`src/rtl/bridge_pkg.sv`:
```
// Shared types and constants for the AHB-Lite to APB bridge.
//   state_e  : APB-side FSM states
//   htrans_e : AHB transfer type encodings
//   DEC_*    : peripheral address window and per-slave slot size
//   HRESP_OKAY : the only response the bridge ever returns
package bridge_pkg;

    typedef enum logic [2:0] {
        StIdle,
        StWwait,
        StRead,
        StWrite,
        StWritep,
        StRenable,
        StWenable,
        StWenablep
    } state_e;

    typedef enum logic [1:0] {
        HtransIdle   = 2'b00,
        HtransBusy   = 2'b01,
        HtransNonseq = 2'b10,
        HtransSeq    = 2'b11
    } htrans_e;

    localparam logic [1:0] HRESP_OKAY = 2'b00;

    // Peripheral window, split into 64 MiB slots, one per APB slave.
    localparam logic [31:0]  DEC_BASE       = 32'h8000_0000;
    localparam logic [31:0]  DEC_LIMIT      = 32'h8FFF_FFFF;
    localparam int unsigned  DEC_SLOT_SHIFT = 26;

    function automatic logic addr_in_window(input logic [31:0] addr);
        return (addr >= DEC_BASE) && (addr <= DEC_LIMIT);
    endfunction

endpackage

```
`src/rtl/modport_bridge_if.sv`:
```
// Bus bundle between the AHB master / APB peripherals and the bridge.
//   AHB side : Htrans, Hsize, Hreadyin, Hwrite, Haddr, Hwdata -> bridge
//              Hrdata, Hresp, Hreadyout                        <- bridge
//   APB side : Pselx, Pwrite, Penable, Paddr, Pwdata          <- bridge
//              Prdata                                          -> bridge
// Modports: slave = bridge view (AHB slave, APB master),
//           master = environment view (AHB master plus APB peripherals).
interface modport_bridge_if #(
    parameter int unsigned WIDTH  = 32,
    parameter int unsigned SLAVES = 4
);
    logic [1:0]        Htrans;
    logic [2:0]        Hsize;
    logic              Hreadyin;
    logic              Hwrite;
    logic [WIDTH-1:0]  Haddr;
    logic [WIDTH-1:0]  Hwdata;
    logic [WIDTH-1:0]  Hrdata;
    logic [1:0]        Hresp;
    logic              Hreadyout;
    logic [SLAVES-1:0] Pselx;
    logic              Pwrite;
    logic              Penable;
    logic [WIDTH-1:0]  Paddr;
    logic [WIDTH-1:0]  Pwdata;
    logic [WIDTH-1:0]  Prdata;

    modport slave (
        input  Htrans, Hsize, Hreadyin, Hwrite, Haddr, Hwdata, Prdata,
        output Hrdata, Hresp, Hreadyout, Pselx, Pwrite, Penable, Paddr, Pwdata
    );

    modport master (
        output Htrans, Hsize, Hreadyin, Hwrite, Haddr, Hwdata, Prdata,
        input  Hrdata, Hresp, Hreadyout, Pselx, Pwrite, Penable, Paddr, Pwdata
    );

endinterface

```
`src/rtl/ahb_slave_if.sv`:
```
// AHB-side front end of the bridge: address/data pipeline, transfer
// qualification and peripheral select decode.
//   Hclk, Hresetn     : clock, synchronous active-high reset
//   htrans_i .. hwdata_i : raw AHB inputs
//   valid_o           : live, in-window NONSEQ/SEQ transfer while the bus is ready
//   tempselx_o        : one-hot select decoded from the live address
//   selx1_o           : select registered alongside Haddr1
//   haddr1_o          : address of the transfer now in its data phase
//   haddr2_next_o     : value Haddr2 captures on the coming edge
//   hwdata1_next_o    : value Hwdata1 captures on the coming edge
//   hwritereg_o       : direction registered alongside Haddr1
module ahb_slave_if
    import bridge_pkg::*;
#(
    parameter int unsigned WIDTH  = 32,
    parameter int unsigned SLAVES = 4
) (
    input  logic              Hclk,
    input  logic              Hresetn,
    input  logic [1:0]        htrans_i,
    input  logic              hreadyin_i,
    input  logic              hwrite_i,
    input  logic [WIDTH-1:0]  haddr_i,
    input  logic [WIDTH-1:0]  hwdata_i,
    output logic              valid_o,
    output logic [SLAVES-1:0] tempselx_o,
    output logic [SLAVES-1:0] selx1_o,
    output logic [WIDTH-1:0]  haddr1_o,
    output logic [WIDTH-1:0]  haddr2_next_o,
    output logic [WIDTH-1:0]  hwdata1_next_o,
    output logic              hwritereg_o
);

    logic [WIDTH-1:0]  haddr1_q, haddr1_d;
    logic [WIDTH-1:0]  haddr2_q, haddr2_d;
    logic [WIDTH-1:0]  hwdata1_q, hwdata1_d;
    logic              hwritereg_q, hwritereg_d;
    logic [SLAVES-1:0] selx1_q, selx1_d;

    logic              in_win;
    logic [WIDTH-1:0]  offset;

    // Decode and qualification.
    always_comb begin
        in_win     = addr_in_window(haddr_i);
        offset     = haddr_i - DEC_BASE;
        tempselx_o = '0;
        for (int unsigned i = 0; i < SLAVES; i++) begin
            if (in_win && ((offset >> DEC_SLOT_SHIFT) == WIDTH'(i))) begin
                tempselx_o[i] = 1'b1;
            end
        end
        // Htrans[1] is set only for NONSEQ and SEQ.
        valid_o = hreadyin_i & htrans_i[1] & in_win;
    end

    // Pipeline advances only while the AHB bus is ready.
    always_comb begin
        haddr1_d    = haddr1_q;
        haddr2_d    = haddr2_q;
        hwdata1_d   = hwdata1_q;
        hwritereg_d = hwritereg_q;
        selx1_d     = selx1_q;
        if (hreadyin_i) begin
            haddr1_d    = haddr_i;
            haddr2_d    = haddr1_q;
            hwdata1_d   = hwdata_i;
            hwritereg_d = hwrite_i;
            selx1_d     = tempselx_o;
        end
    end

    always_ff @(posedge Hclk) begin
        if (Hresetn) begin
            haddr1_q    <= '0;
            haddr2_q    <= '0;
            hwdata1_q   <= '0;
            hwritereg_q <= 1'b0;
            selx1_q     <= '0;
        end else begin
            haddr1_q    <= haddr1_d;
            haddr2_q    <= haddr2_d;
            hwdata1_q   <= hwdata1_d;
            hwritereg_q <= hwritereg_d;
            selx1_q     <= selx1_d;
        end
    end

    assign selx1_o        = selx1_q;
    assign haddr1_o       = haddr1_q;
    assign haddr2_next_o  = haddr2_d;
    assign hwdata1_next_o = hwdata1_d;
    assign hwritereg_o    = hwritereg_q;

endmodule

```
`src/rtl/modport_bridge.sv`:
```
// AHB-Lite slave to APB master bridge for up to SLAVES peripherals.
// Each AHB transfer becomes an APB SETUP then ENABLE phase; Hreadyout is
// dropped to stall the AHB master while an APB access is outstanding.
//   Hclk    : clock, all state on the rising edge
//   Hresetn : synchronous reset, active high
//   bus     : modport_bridge_if.slave, carries every AHB and APB signal
module modport_bridge
    import bridge_pkg::*;
#(
    parameter int unsigned WIDTH  = 32,
    parameter int unsigned SLAVES = 4
) (
    input  logic            Hclk,
    input  logic            Hresetn,
    modport_bridge_if.slave bus
);

    state_e state_q, state_d;

    logic              valid;
    logic              hwritereg;
    logic [SLAVES-1:0] tempselx;
    logic [SLAVES-1:0] selx1;
    logic [WIDTH-1:0]  haddr1;
    logic [WIDTH-1:0]  haddr2_next;
    logic [WIDTH-1:0]  hwdata1_next;

    logic [SLAVES-1:0] pselx_q, pselx_d;
    logic              penable_q, penable_d;
    logic              pwrite_q, pwrite_d;
    logic [WIDTH-1:0]  paddr_q, paddr_d;
    logic [WIDTH-1:0]  pwdata_q, pwdata_d;
    logic              hreadyout_q, hreadyout_d;

    ahb_slave_if #(
        .WIDTH  (WIDTH),
        .SLAVES (SLAVES)
    ) u_ahb_slave_if (
        .Hclk           (Hclk),
        .Hresetn        (Hresetn),
        .htrans_i       (bus.Htrans),
        .hreadyin_i     (bus.Hreadyin),
        .hwrite_i       (bus.Hwrite),
        .haddr_i        (bus.Haddr),
        .hwdata_i       (bus.Hwdata),
        .valid_o        (valid),
        .tempselx_o     (tempselx),
        .selx1_o        (selx1),
        .haddr1_o       (haddr1),
        .haddr2_next_o  (haddr2_next),
        .hwdata1_next_o (hwdata1_next),
        .hwritereg_o    (hwritereg)
    );

    // Next-state logic.
    always_comb begin
        state_d = state_q;
        unique case (state_q)
            StIdle: begin
                if (valid) state_d = bus.Hwrite ? StWwait : StRead;
            end
            StWwait:  state_d = valid ? StWritep : StWrite;
            StRead:   state_d = StRenable;
            StWrite:  state_d = valid ? StWenablep : StWenable;
            StWritep: state_d = StWenablep;
            StRenable, StWenable: begin
                if (valid) state_d = bus.Hwrite ? StWwait : StRead;
                else       state_d = StIdle;
            end
            StWenablep: begin
                if (!hwritereg) state_d = StRead;
                else            state_d = valid ? StWritep : StWrite;
            end
            default: state_d = StIdle;
        endcase
    end

    // Outputs are loaded according to the state being entered.
    always_comb begin
        pselx_d     = pselx_q;
        penable_d   = penable_q;
        pwrite_d    = pwrite_q;
        paddr_d     = paddr_q;
        pwdata_d    = pwdata_q;
        hreadyout_d = hreadyout_q;
        unique case (state_d)
            StIdle, StWwait: begin
                pselx_d     = '0;
                penable_d   = 1'b0;
                hreadyout_d = 1'b1;
            end
            StRead: begin
                pselx_d     = tempselx;
                paddr_d     = bus.Haddr;
                pwrite_d    = 1'b0;
                penable_d   = 1'b0;
                hreadyout_d = 1'b0;
            end
            StWrite: begin
                pselx_d     = selx1;
                paddr_d     = haddr1;
                pwdata_d    = bus.Hwdata;
                pwrite_d    = 1'b1;
                penable_d   = 1'b0;
                hreadyout_d = 1'b1;
            end
            StWritep: begin
                // WRITEP is only entered while Hreadyin is high, so the second
                // pipeline stage is capturing the older transfer on this edge.
                pselx_d     = selx1;
                paddr_d     = haddr2_next;
                pwdata_d    = hwdata1_next;
                pwrite_d    = 1'b1;
                penable_d   = 1'b0;
                hreadyout_d = 1'b0;
            end
            StRenable, StWenable, StWenablep: begin
                penable_d   = 1'b1;
                hreadyout_d = 1'b1;
            end
            default: begin
                pselx_d = pselx_q;
            end
        endcase
    end

    always_ff @(posedge Hclk) begin
        if (Hresetn) begin
            state_q     <= StIdle;
            pselx_q     <= '0;
            penable_q   <= 1'b0;
            pwrite_q    <= 1'b0;
            paddr_q     <= '0;
            pwdata_q    <= '0;
            hreadyout_q <= 1'b1;
        end else begin
            state_q     <= state_d;
            pselx_q     <= pselx_d;
            penable_q   <= penable_d;
            pwrite_q    <= pwrite_d;
            paddr_q     <= paddr_d;
            pwdata_q    <= pwdata_d;
            hreadyout_q <= hreadyout_d;
        end
    end

    assign bus.Pselx     = pselx_q;
    assign bus.Penable   = penable_q;
    assign bus.Pwrite    = pwrite_q;
    assign bus.Paddr     = paddr_q;
    assign bus.Pwdata    = pwdata_q;
    assign bus.Hreadyout = hreadyout_q;
    assign bus.Hresp     = HRESP_OKAY;
    assign bus.Hrdata    = bus.Prdata;

endmodule

```
`src/flat_wrapper.sv`:
```
// flat-port wrapper written by rule: the top's interface ports become plain ports
module modport_bridge_flat import bridge_pkg::*;
#(
    parameter int unsigned WIDTH  = 32,
    parameter int unsigned SLAVES = 4
)
  (Hclk, Hresetn, bus_Htrans, bus_Hsize, bus_Hreadyin, bus_Hwrite, bus_Haddr, bus_Hwdata, bus_Prdata, bus_Hrdata, bus_Hresp, bus_Hreadyout, bus_Pselx, bus_Pwrite, bus_Penable, bus_Paddr, bus_Pwdata);
  modport_bridge_if #(.WIDTH(WIDTH), .SLAVES(SLAVES)) bus_i ();
  input  logic Hclk;
  input  logic Hresetn;
  input wire logic [$bits(bus_i.Htrans)-1:0] bus_Htrans;
  input wire logic [$bits(bus_i.Hsize)-1:0] bus_Hsize;
  input wire logic [$bits(bus_i.Hreadyin)-1:0] bus_Hreadyin;
  input wire logic [$bits(bus_i.Hwrite)-1:0] bus_Hwrite;
  input wire logic [$bits(bus_i.Haddr)-1:0] bus_Haddr;
  input wire logic [$bits(bus_i.Hwdata)-1:0] bus_Hwdata;
  input wire logic [$bits(bus_i.Prdata)-1:0] bus_Prdata;
  output wire logic [$bits(bus_i.Hrdata)-1:0] bus_Hrdata;
  output wire logic [$bits(bus_i.Hresp)-1:0] bus_Hresp;
  output wire logic [$bits(bus_i.Hreadyout)-1:0] bus_Hreadyout;
  output wire logic [$bits(bus_i.Pselx)-1:0] bus_Pselx;
  output wire logic [$bits(bus_i.Pwrite)-1:0] bus_Pwrite;
  output wire logic [$bits(bus_i.Penable)-1:0] bus_Penable;
  output wire logic [$bits(bus_i.Paddr)-1:0] bus_Paddr;
  output wire logic [$bits(bus_i.Pwdata)-1:0] bus_Pwdata;
  assign bus_i.Htrans = bus_Htrans;
  assign bus_i.Hsize = bus_Hsize;
  assign bus_i.Hreadyin = bus_Hreadyin;
  assign bus_i.Hwrite = bus_Hwrite;
  assign bus_i.Haddr = bus_Haddr;
  assign bus_i.Hwdata = bus_Hwdata;
  assign bus_i.Prdata = bus_Prdata;
  assign bus_Hrdata = bus_i.Hrdata;
  assign bus_Hresp = bus_i.Hresp;
  assign bus_Hreadyout = bus_i.Hreadyout;
  assign bus_Pselx = bus_i.Pselx;
  assign bus_Pwrite = bus_i.Pwrite;
  assign bus_Penable = bus_i.Penable;
  assign bus_Paddr = bus_i.Paddr;
  assign bus_Pwdata = bus_i.Pwdata;
  modport_bridge #(.WIDTH(WIDTH), .SLAVES(SLAVES)) u_core (.Hclk(Hclk), .Hresetn(Hresetn), .bus(bus_i));
endmodule
```
`config.mk`:
```
export PLATFORM = asap7
export DESIGN_NAME = modport_bridge_flat
export DESIGN_NICKNAME = d
export VERILOG_FILES = /design/src/rtl/bridge_pkg.sv /design/src/rtl/modport_bridge_if.sv /design/src/rtl/ahb_slave_if.sv /design/src/rtl/modport_bridge.sv /design/src/flat_wrapper.sv
export SDC_FILE = /design/constraint.sdc
export NUM_CORES = 1
export LEC_CHECK = 0
export BUFFER_PORTS_ARGS = -buffer_cell BUFx2_ASAP7_75t_R
export CORE_MARGIN = 3
export CORE_UTILIZATION = 37
export CORNER = TC
export DETAILED_ROUTE_END_ITERATION = 10
export SYNTH_ARGS = -nofsm -noshare
export SYNTH_HDL_FRONTEND = slang
export SYNTH_HIERARCHICAL = 1
export SYNTH_MINIMUM_KEEP_SIZE = 0
export SYNTH_SLANG_ARGS = --single-unit
```
`constraint.sdc`:
```
# times in ps, capacitances in fF
create_clock -name Hclk -period 1120 [get_ports Hclk]
set_clock_uncertainty 10 [all_clocks]
set_input_delay 280 -clock Hclk [delete_from_list [all_inputs] [get_ports Hclk]]
set_output_delay 280 -clock Hclk [all_outputs]
set_load 1 [all_outputs]
```
==> metrics.cfg, run 1 <==
[grt]
grtUsagem4 = 0.02942
m2_usage = 0.1225
m3_usage = 0.1001
grt_first_pass_wirelength_mm = 4.383
grt_pass1_vias = 8029
gr-max-usage-layer = M2
grt-ovfl-total = 0
grt_use_total = 0.05592
grt_max_degree = 104

[timing]
rsz0062_at_grt = false
fin_setup_tns_ps = 0
relSlewSlack = 0.2163
report.final.slew_viol_count = 0
hold_viol = 0
setup_viol = 0
period_needed_ps = 640.4
tightestPinTransition_ps = 250.8
fmax_mhz = 1561
fin_crit_sh = 0.5718

[die]
die_h_microns = 24.92
die-area_sq_um = 621.0
core_sq_um = 351.1
rows = 69
die_w_microns = 24.92
pin_count = 210
start_util = 0.3772

[power_and_ir_drop]
ir_drop_uv = 1757
p_per_area_mw_per_mm2 = 4906
total_power_w = 0.0007054
p_leak_nw = 130.6

[synthesis]
synth_cell_types = 34
netlist_area_sq_um = 132.4
syn_inst = 1093
yosys_warnings = 34
seq_area_frac_synth = 0.3853
synth_area_per_cell_sq_um = 0.1212
ys_ff_latch = 175

[worst_setup_path]
slowest_delay_ps = 71
crit_required_ps = 1173
cpLargestDelayFamily = compound AO/OA/AOI/OAI gates
crit_path_top_delay_cell = BUFx3
cp-end-kind = register
critPathLaunchType = input pin
critPathBufInv = 3
critPathKind = in -> reg
crit_chain = BUFx2 -> NOR3x1 -> AND4x1 -> INVx2 -> OA21x2 -> AO211x2 -> BUFx3 -> AO221x1 -> AOI21x1
crit_fanout = 37
cp.arrival_ps = 694

[layout]
layout-drive-gt1-share = 0.3851
final_net_count = 1250
area_delta_synth_final_pct = 8.553
antenna_cells = 0

[cts]
clkSinkCount = 175
htree_levels = 4
clkLatencyLatePin_ps = 86
clkTransAtPathRegs_ps = 17
hold_buffers = 0
post_cts_resized = 0
clk_path_buf_depth = 2
cts_setup_buffers = 0
root_buffer = BUFx4
cts_tree = built
cts_buffers = 17

[outcome]
outcome = completed

[route]
wl_per_cell_microns = 2.236
wirelength_mm = 2.898
vias = 8824
ant_nets = 0
vias_per_cell = 6.809
drc_errors = 0
dr.pass1.iters = 4
drtIter0Drc = 179

[min_path]
min_path_type = reg -> reg

[placed_design]
post-dp-hpwl_mm = 1.868
gp_congestion = 0.5356
numPortBuffers = 139

[job]
maxCapViolations = 0

-- area by class of cell --
type                    count  area, sq um
fillers                  1732        207.3
multi-input cells         619        62.81
flip-flops and latches    175        51.03
repair buffers            148        11.05
inverters                 182        8.077
clock buffers              27        6.182
well taps                 138        4.024
clock inverters             5       0.5103
tie cells                   2      0.08748
-- final timing paths --
path                     startpoint                    to  slack [ps]  depth (start not counted)
setup / recovery      bus_Haddr[30]   u_core/bus.Paddr[0]         480                          9
hold / removal    u_core/bus.Pwrite     u_core/bus.Pwrite          50                          1
setup reg to reg  u_core/state_q[0]  u_core/bus.Paddr[24]         692                          5
hold reg to reg   u_core/bus.Pwrite     u_core/bus.Pwrite          50                          1
-- report_power, final --
part | switching (W) | total (W) | internal, W
clock network | 0.0000745 | 0.000193 | 0.000119
registers | 0.0000150 | 0.000261 | 0.000246
logic | 0.000136 | 0.000251 | 0.000115
-- logic make-up after synthesis --
logic type,share of synthesized area
other cells,0.0003303
xor+xnor,0.001211
simple gates,0.2250
compound gates,0.2460
fa+ha+maj,0.001982
buf+inv,0.1401
flops,0.3853
-- per-stage QoR --
stage | instance area [sq um] | util | hold WS (ps) | setup slack (ps) | cells
4_1_cts | 143.8 | 0.4095 | 50.10 | 483.4 | 1296
5_1_grt | 143.8 | 0.4095 | 52.13 | 471.1 | 1296
2_1_floorplan | 132.5 | - | 46.61 | 534.1 | 1094
3_3_place_gp | 137.1 | 0.3904 | 49.53 | 395.7 | 1264
3_5_place_dp | 137.1 | 0.3904 | 48.47 | 394.2 | 1264
6_report | 143.8 | 0.4095 | 50.31 | 479.6 | 1296
-- worst reg2reg max path: cells and delay by family, from the launching register on --
family	cells	stage delay, ps
buffers and inverters	2	147
AND/OR/NAND/NOR	1	105
AO/OA/AOI/OAI	2	73
flip-flops	1	83
-- routing by layer --
| metal | wire length, microns | part of all wire |
|---|---|---|
| M2 | 1188 | 0.41 |
| M3 | 1246 | 0.43 |
| M4 | 298 | 0.10 |
| M5 | 160 | 0.055 |
| M6 | 3 | 0.0010 |
| M7 | 0 | 0 |
-- cell usage in the layout, fill, tap and decap left out, types with 2 or more instances in the layout --
cell type  synthesis  final
NOR2x1            38     38
INVx2              4      5
DFFHQNx1         175    175
AO21x1            57     57
INVx1            177    176
AND2x2           125    125
OA211x2          101    101
AOI21x1           66     66
OR4x1              4      4
BUFx24             0      5
NAND2x1          101    101
AO221x1           32     32
INVx6              0      2
AND3x1             6      6
AO22x1             5      5
MAJx2              2      2
BUFx6f             8      2
TIELOx1            1      2
BUFx3             14      8
OA21x2             4      4
BUFx2             82    139
AO21x2            12     12
INVx5              0      2
OR3x1             42     42
OAI21x1            5      5
BUFx4f             7      3
AND2x4            11     11
BUFx10             0     17
-- cells in the mapped netlist, drive strengths merged --
library cell / instances / area, sq um
AO22: 5 / 0.6561
AND3: 6 / 0.5249
AND2: 136 / 12.54
BUF: 116 / 10.50
OA21: 4 / 0.4082
AO211: 1 / 0.2333
AO21: 69 / 6.211
XOR2: 1 / 0.1604
INV: 182 / 8.063
OR2: 1 / 0.08748
AO221: 32 / 4.666
OAI21: 5 / 0.5832
OA211: 101 / 11.78
AOI21: 66 / 7.698
MAJ: 2 / 0.2624
TIELO: 1 / 0.04374
NOR2: 38 / 3.324
OA222: 1 / 0.1750
AND4: 1 / 0.1021
NAND2: 102 / 8.981
OR3: 42 / 3.674
AOI211: 1 / 0.1750
NOR3: 1 / 0.1604
DFFHQN: 175 / 51.03
OR4: 4 / 0.4082
-- registers in the layout, summed over array words and instances, names as in the netlist, 3 cells and up --
signal	count
u_core/u_ahb_slave_if/hwdata1_q	32
u_core/state_q	3
u_core/u_ahb_slave_if/haddr2_q	32
u_core/u_ahb_slave_if/haddr1_o	32
u_core/bus.Paddr	32
u_core/bus.Pselx	4
u_core/bus.Pwdata	32
u_core/u_ahb_slave_if/selx1_o	4
Note: power is estimated with default switching activity, not from simulation.
==> run 2, diff against run 1 <==
- clock period: 1120 -> 650 ps (I/O delays scaled with it)
==> metrics.cfg, run 2 (synthesis results as in run 1) <==
[outcome]
outcome = completed

[route]
vias = 8770  ; -0.61%
route.m4.wl_microns = 282  ; -5.4%
m2Wirelength_mm = 1.229  ; +3.5%
drc_errors = 0  ; unchanged
m3_length_mm = 1.195  ; -4.1%
wl_per_cell_microns = 2.226  ; -0.44%
dr.pass1.iters = 4  ; unchanged
vias_per_cell = 6.772  ; -0.54%
drtIter0Drc = 278  ; +55%
ant_nets = 0  ; unchanged
wirelength_mm = 2.883  ; -0.52%

[die]
pin_count = 210  ; unchanged
die_w_microns = 24.92  ; unchanged
die_h_microns = 24.92  ; unchanged
die-area_sq_um = 621.0  ; unchanged
core_sq_um = 351.1  ; unchanged
rows = 69  ; unchanged
start_util = 0.3772  ; unchanged

[cts]
clkSinkCount = 175  ; unchanged
clkTransAtPathRegs_ps = 19  ; about the same
htree_levels = 4  ; unchanged
clkLatencyLatePin_ps = 88  ; +2 ps
clk_path_buf_depth = 2  ; unchanged
hold_buffers = 0  ; unchanged
cts_tree = built
root_buffer = BUFx4
cts_setup_buffers = 0  ; unchanged
cts_buffers = 17  ; unchanged
post_cts_resized = 0  ; unchanged

[timing]
fin_crit_sh = 0.6645
hold_viol = 0  ; unchanged
setup_viol = 0  ; unchanged
rsz0062_at_grt = false
fin_ws_ps = 218.1  ; -261.5 ps
fmax_mhz = 2315
fin_setup_tns_ps = 0  ; unchanged
period_needed_ps = 431.9
report.final.slew_viol_count = 0  ; unchanged
relSlewSlack = 0.1403  ; -0.07593
tightestPinTransition_ps = 275.1  ; +24.30 ps

[placed_design]
numPortBuffers = 139  ; unchanged
post-dp-hpwl_mm = 1.895  ; +1.4%
gp_congestion = 0.5256  ; -1.9%
dp_slack_ps = 130.6  ; -263.6 ps

[power_and_ir_drop]
p_leak_nw = 129.7  ; -0.64%
p_per_area_mw_per_mm2 = 8279  ; +69%
ir_drop_uv = 2479  ; +41%

[worst_setup_path]
cp-end-kind = register
crit_required_ps = 704  ; -469 ps
cp.arrival_ps = 486  ; -208 ps
crit_fanout = 25  ; -32%
critPathKind = in -> reg
critPathLaunchType = input pin

[layout]
final_net_count = 1251  ; +0.080%
layout-drive-gt1-share = 0.3846  ; -0.0005314
layout_commonest_cell = INVx1
area_delta_synth_final_pct = 8.223
antenna_cells = 0  ; unchanged
num-fill-cells = 1722  ; -0.58%
final_util = 0.4082  ; -0.001246
layout_common_cells = INVx1, DFFHQNx1, BUFx2

[job]
maxCapViolations = 0  ; unchanged

[grt]
grt_first_pass_wirelength_mm = 4.372  ; -0.25%
grt-ovfl-total = 0  ; unchanged
grt_use_total = 0.05550  ; -0.0004227
grt_max_degree = 104  ; unchanged
grt_pass1_vias = 7852  ; -2.2%

[min_path]
min_path_type = reg -> reg

## run 2: cell types whose count changed in the layout (fill, tap and decap cells not counted)
cell / change
BUFx10: +4
BUFx24: -3
INVx6: -2
BUFx2: -1
BUFx6f: +1
CKINVDCx5p33: +1
INVx5: -1
## run 2: critical path, cell delays in order
cell	delay, ps
BUFx2	21
NOR3x1	23
AND4x1	43
INVx2	20
OR3x1	34
AO211x2	59
BUFx3	57
AO221x1	43
AOI21x1	13
## run 2: final cells by class
type                            instances  area (sq um)  area share
Multi-Input combinational cell        619         62.81      0.4382
Sequential cell                       175         51.03      0.3560
Timing Repair Buffer                  149         11.20     0.07812
Inverter                              182         8.077     0.05635
Clock buffer                           27         5.613     0.03916
Tap cell                              138         4.024     0.02807
Clock inverter                          3        0.4957    0.003458
Tie cell                                2       0.08748   0.0006103
## run 2: worst paths after layout
path	from	endpoint	cells past startpoint	slack [ps]
worst max-delay path	bus_Haddr[30]	u_core/bus.Paddr[0]	9	218
worst max register to register	u_core/state_q[0]	u_core/bus.Paddr[0]	6	250
worst min-delay path	u_core/bus.Pwrite	u_core/bus.Pwrite	1	49
worst min register to register	u_core/bus.Pwrite	u_core/bus.Pwrite	1	49
## run 2: metal layers
metal,GRT usage,vias to the layer above,part of all wire
M1,-,3614,-
M2,0.1261,4614,0.43
M3,0.09548,392,0.41
M4,0.02687,132,0.098
M5,0.02477,18,0.060
M6,0.0009815,0,0.0010
M7,0,-,0
## run 2: where the power goes
part / switching (W) / internal, W / total (W)
sequential: 0.0000259 / 0.000423 / 0.000449
clock: 0.000122 / 0.000181 / 0.000303
combinational: 0.000234 / 0.000201 / 0.000434
total: 0.000382 / 0.000805 / 0.00119
## run 2: metrics by stage
| stage | std cells | cell area (sq um) | power [W] | hold slack [ps] |
|---|---|---|---|---|
| 4_1_cts | 1295 | 143.3 | 0.001203 | 49.97 |
| 3_5_place_dp | 1265 | 137.2 | 0.0009031 | 49.02 |
| 3_3_place_gp | 1265 | 137.2 | 0.0009023 | 49.44 |
| 5_1_grt | 1295 | 143.3 | 0.001235 | 53.99 |
| 6_report | 1295 | 143.3 | 0.001187 | 48.96 |
| 2_1_floorplan | 1094 | 132.5 | 0.0008250 | 46.61 |
==> run 3, diff against run 2 <==
- clock period: 650 -> 450 ps (I/O delays scaled with it)
==> metrics.cfg, run 3 (synthesis results as in run 1) <==
[timing]
fin_ws_ps = 64.51  ; -153.6 ps
period_needed_ps = 385.5
report.final.slew_viol_count = 0  ; unchanged
fin_crit_sh = 0.8567
tightestPinTransition_ps = 276.9  ; +1.806 ps
fmax_mhz = 2594
rsz0062_at_grt = false
hold_viol = 0  ; unchanged
setup_viol = 0  ; unchanged
fin_setup_tns_ps = 0  ; unchanged
relSlewSlack = 0.1347  ; -0.005642

[power_and_ir_drop]
ir_drop_uv = 3287  ; +33%
internal-power_w = 0.001147  ; +43%
p_per_area_mw_per_mm2 = 11780  ; +42%
p_switching_w = 0.0005540  ; +45%
pwr-share-seq = 0.381  ; +0.003
swShare = 0.3256  ; +0.003996
power_frac_comb = 0.374  ; +0.008
p_leak_nw = 132.0  ; +1.8%
clock_power_share = 0.245  ; -0.011
total_power_w = 0.001701  ; +43%

[grt]
grt-ovfl-total = 0  ; unchanged
grt_pass1_vias = 7953  ; +1.3%
grt_use_total = 0.05598  ; +0.0004874
grt_first_pass_wirelength_mm = 4.407  ; +0.80%
grt_max_degree = 104  ; unchanged

[cts]
htree_levels = 4  ; unchanged
root_buffer = BUFx4
clk_path_buf_depth = 2  ; unchanged
cts_tree = built
cts_buffers = 17  ; unchanged
cts_setup_buffers = 0  ; unchanged
post_cts_resized = 0  ; unchanged
clkSinkCount = 175  ; unchanged
hold_buffers = 0  ; unchanged
clkTransAtPathRegs_ps = 18  ; about the same
clkLatencyLatePin_ps = 87  ; about the same

[placed_design]
gp_congestion = 0.5258  ; about the same
numPortBuffers = 139  ; unchanged
post-dp-hpwl_mm = 1.944  ; +2.6%
placed_cell_area_sq_um = 138.8  ; +1.2%
dp_slack_ps = 31.07  ; -99.54 ps

[worst_setup_path]
crit_chain = BUFx2 -> NOR3x1 -> AND4x1 -> BUFx24 -> NAND2x1 -> OA211x2 -> AO221x1 -> AOI21x1
critPathLaunchType = input pin
critPathKind = in -> reg
crit_required_ps = 502  ; -202 ps
cpLargestDelayFamily = simple AND/OR/NAND/NOR gates
cp.arrival_ps = 437  ; -49 ps
critPathBufInv = 2  ; -1
crit_fanout = 103  ; +310%
cp-end-kind = register
crit_path_top_delay_cell = AND4x1
slowest_delay_ps = 49  ; -10 ps

[job]
maxCapViolations = 0  ; unchanged

[die]
die-area_sq_um = 621.0  ; unchanged
core_sq_um = 351.1  ; unchanged
start_util = 0.3772  ; unchanged
die_h_microns = 24.92  ; unchanged
die_w_microns = 24.92  ; unchanged
pin_count = 210  ; unchanged
rows = 69  ; unchanged

[layout]
final_net_count = 1262  ; +0.88%
final_area_sq_um = 144.4  ; +0.75%
final_util = 0.4113  ; +0.003073
area_delta_synth_final_pct = 9.038
layout-drive-gt1-share = 0.3909  ; +0.006317
layout_common_cells = INVx1, DFFHQNx1, BUFx2
antenna_cells = 0  ; unchanged
layout_commonest_cell = INVx1

[route]
wl_per_cell_microns = 2.229  ; +0.11%
drtIter0Drc = 225  ; -19%
dr.pass1.iters = 6  ; +2
ant_nets = 0  ; unchanged
drc_errors = 0  ; unchanged
wirelength_mm = 2.913  ; +1.0%
vias_per_cell = 6.691  ; -1.2%
vias = 8745  ; -0.29%

[min_path]
min_path_type = in -> reg

[outcome]
outcome = completed

run 3: final cells by class:
cell class              instances  area (sq um)
clock inverters                 5        0.4374
flip-flops and latches        175         51.03
inverters                     182         8.077
repair buffers                160         12.80
well taps                     138         4.024
tie cells                       2       0.08748
clock buffers                  26         5.147
multi-input cells             619         62.81
fillers                      1796         206.7
run 3: path summary, 6_finish.rpt:
path / start / endpoint / slack (ps) / cells after the start
setup / recovery: bus_Haddr[30] / u_core/bus.Paddr[14] / 65 / 8
hold / removal: bus_Haddr[16] / u_core/u_ahb_slave_if/haddr1_o[16] / 47 / 2
setup reg to reg: u_core/state_q[0] / u_core/bus.Paddr[22] / 105 / 4
hold reg to reg: u_core/bus.Pwrite / u_core/bus.Pwrite / 50 / 1
run 3: power groups by stage:
stage	Sequential [W]	Combinational (W)	Clock, W
floorplan	0.000654	0.000537	0
global placement	0.000666	0.000647	0
detailed placement	0.000666	0.000649	0
CTS	0.000649	0.000651	0.000424
global route	0.000652	0.000680	0.000438
finish	0.000649	0.000636	0.000416
run 3: routing by layer:
metal,track usage,wire (microns),up-vias
M1,-,-,3637
M2,0.1232,1218,4630
M3,0.1003,1243,332
M4,0.02842,288,128
M5,0.02305,158,18
M6,0.0009815,3,0
M7,0,0,-
run 3: through the flow:
stage | hold slack [ps] | instances
2_1_floorplan | 46.61 | 1094
3_3_place_gp | 50.06 | 1276
3_5_place_dp | 49.21 | 1276
4_1_cts | 42.76 | 1307
5_1_grt | 38.96 | 1307
6_report | 46.80 | 1307
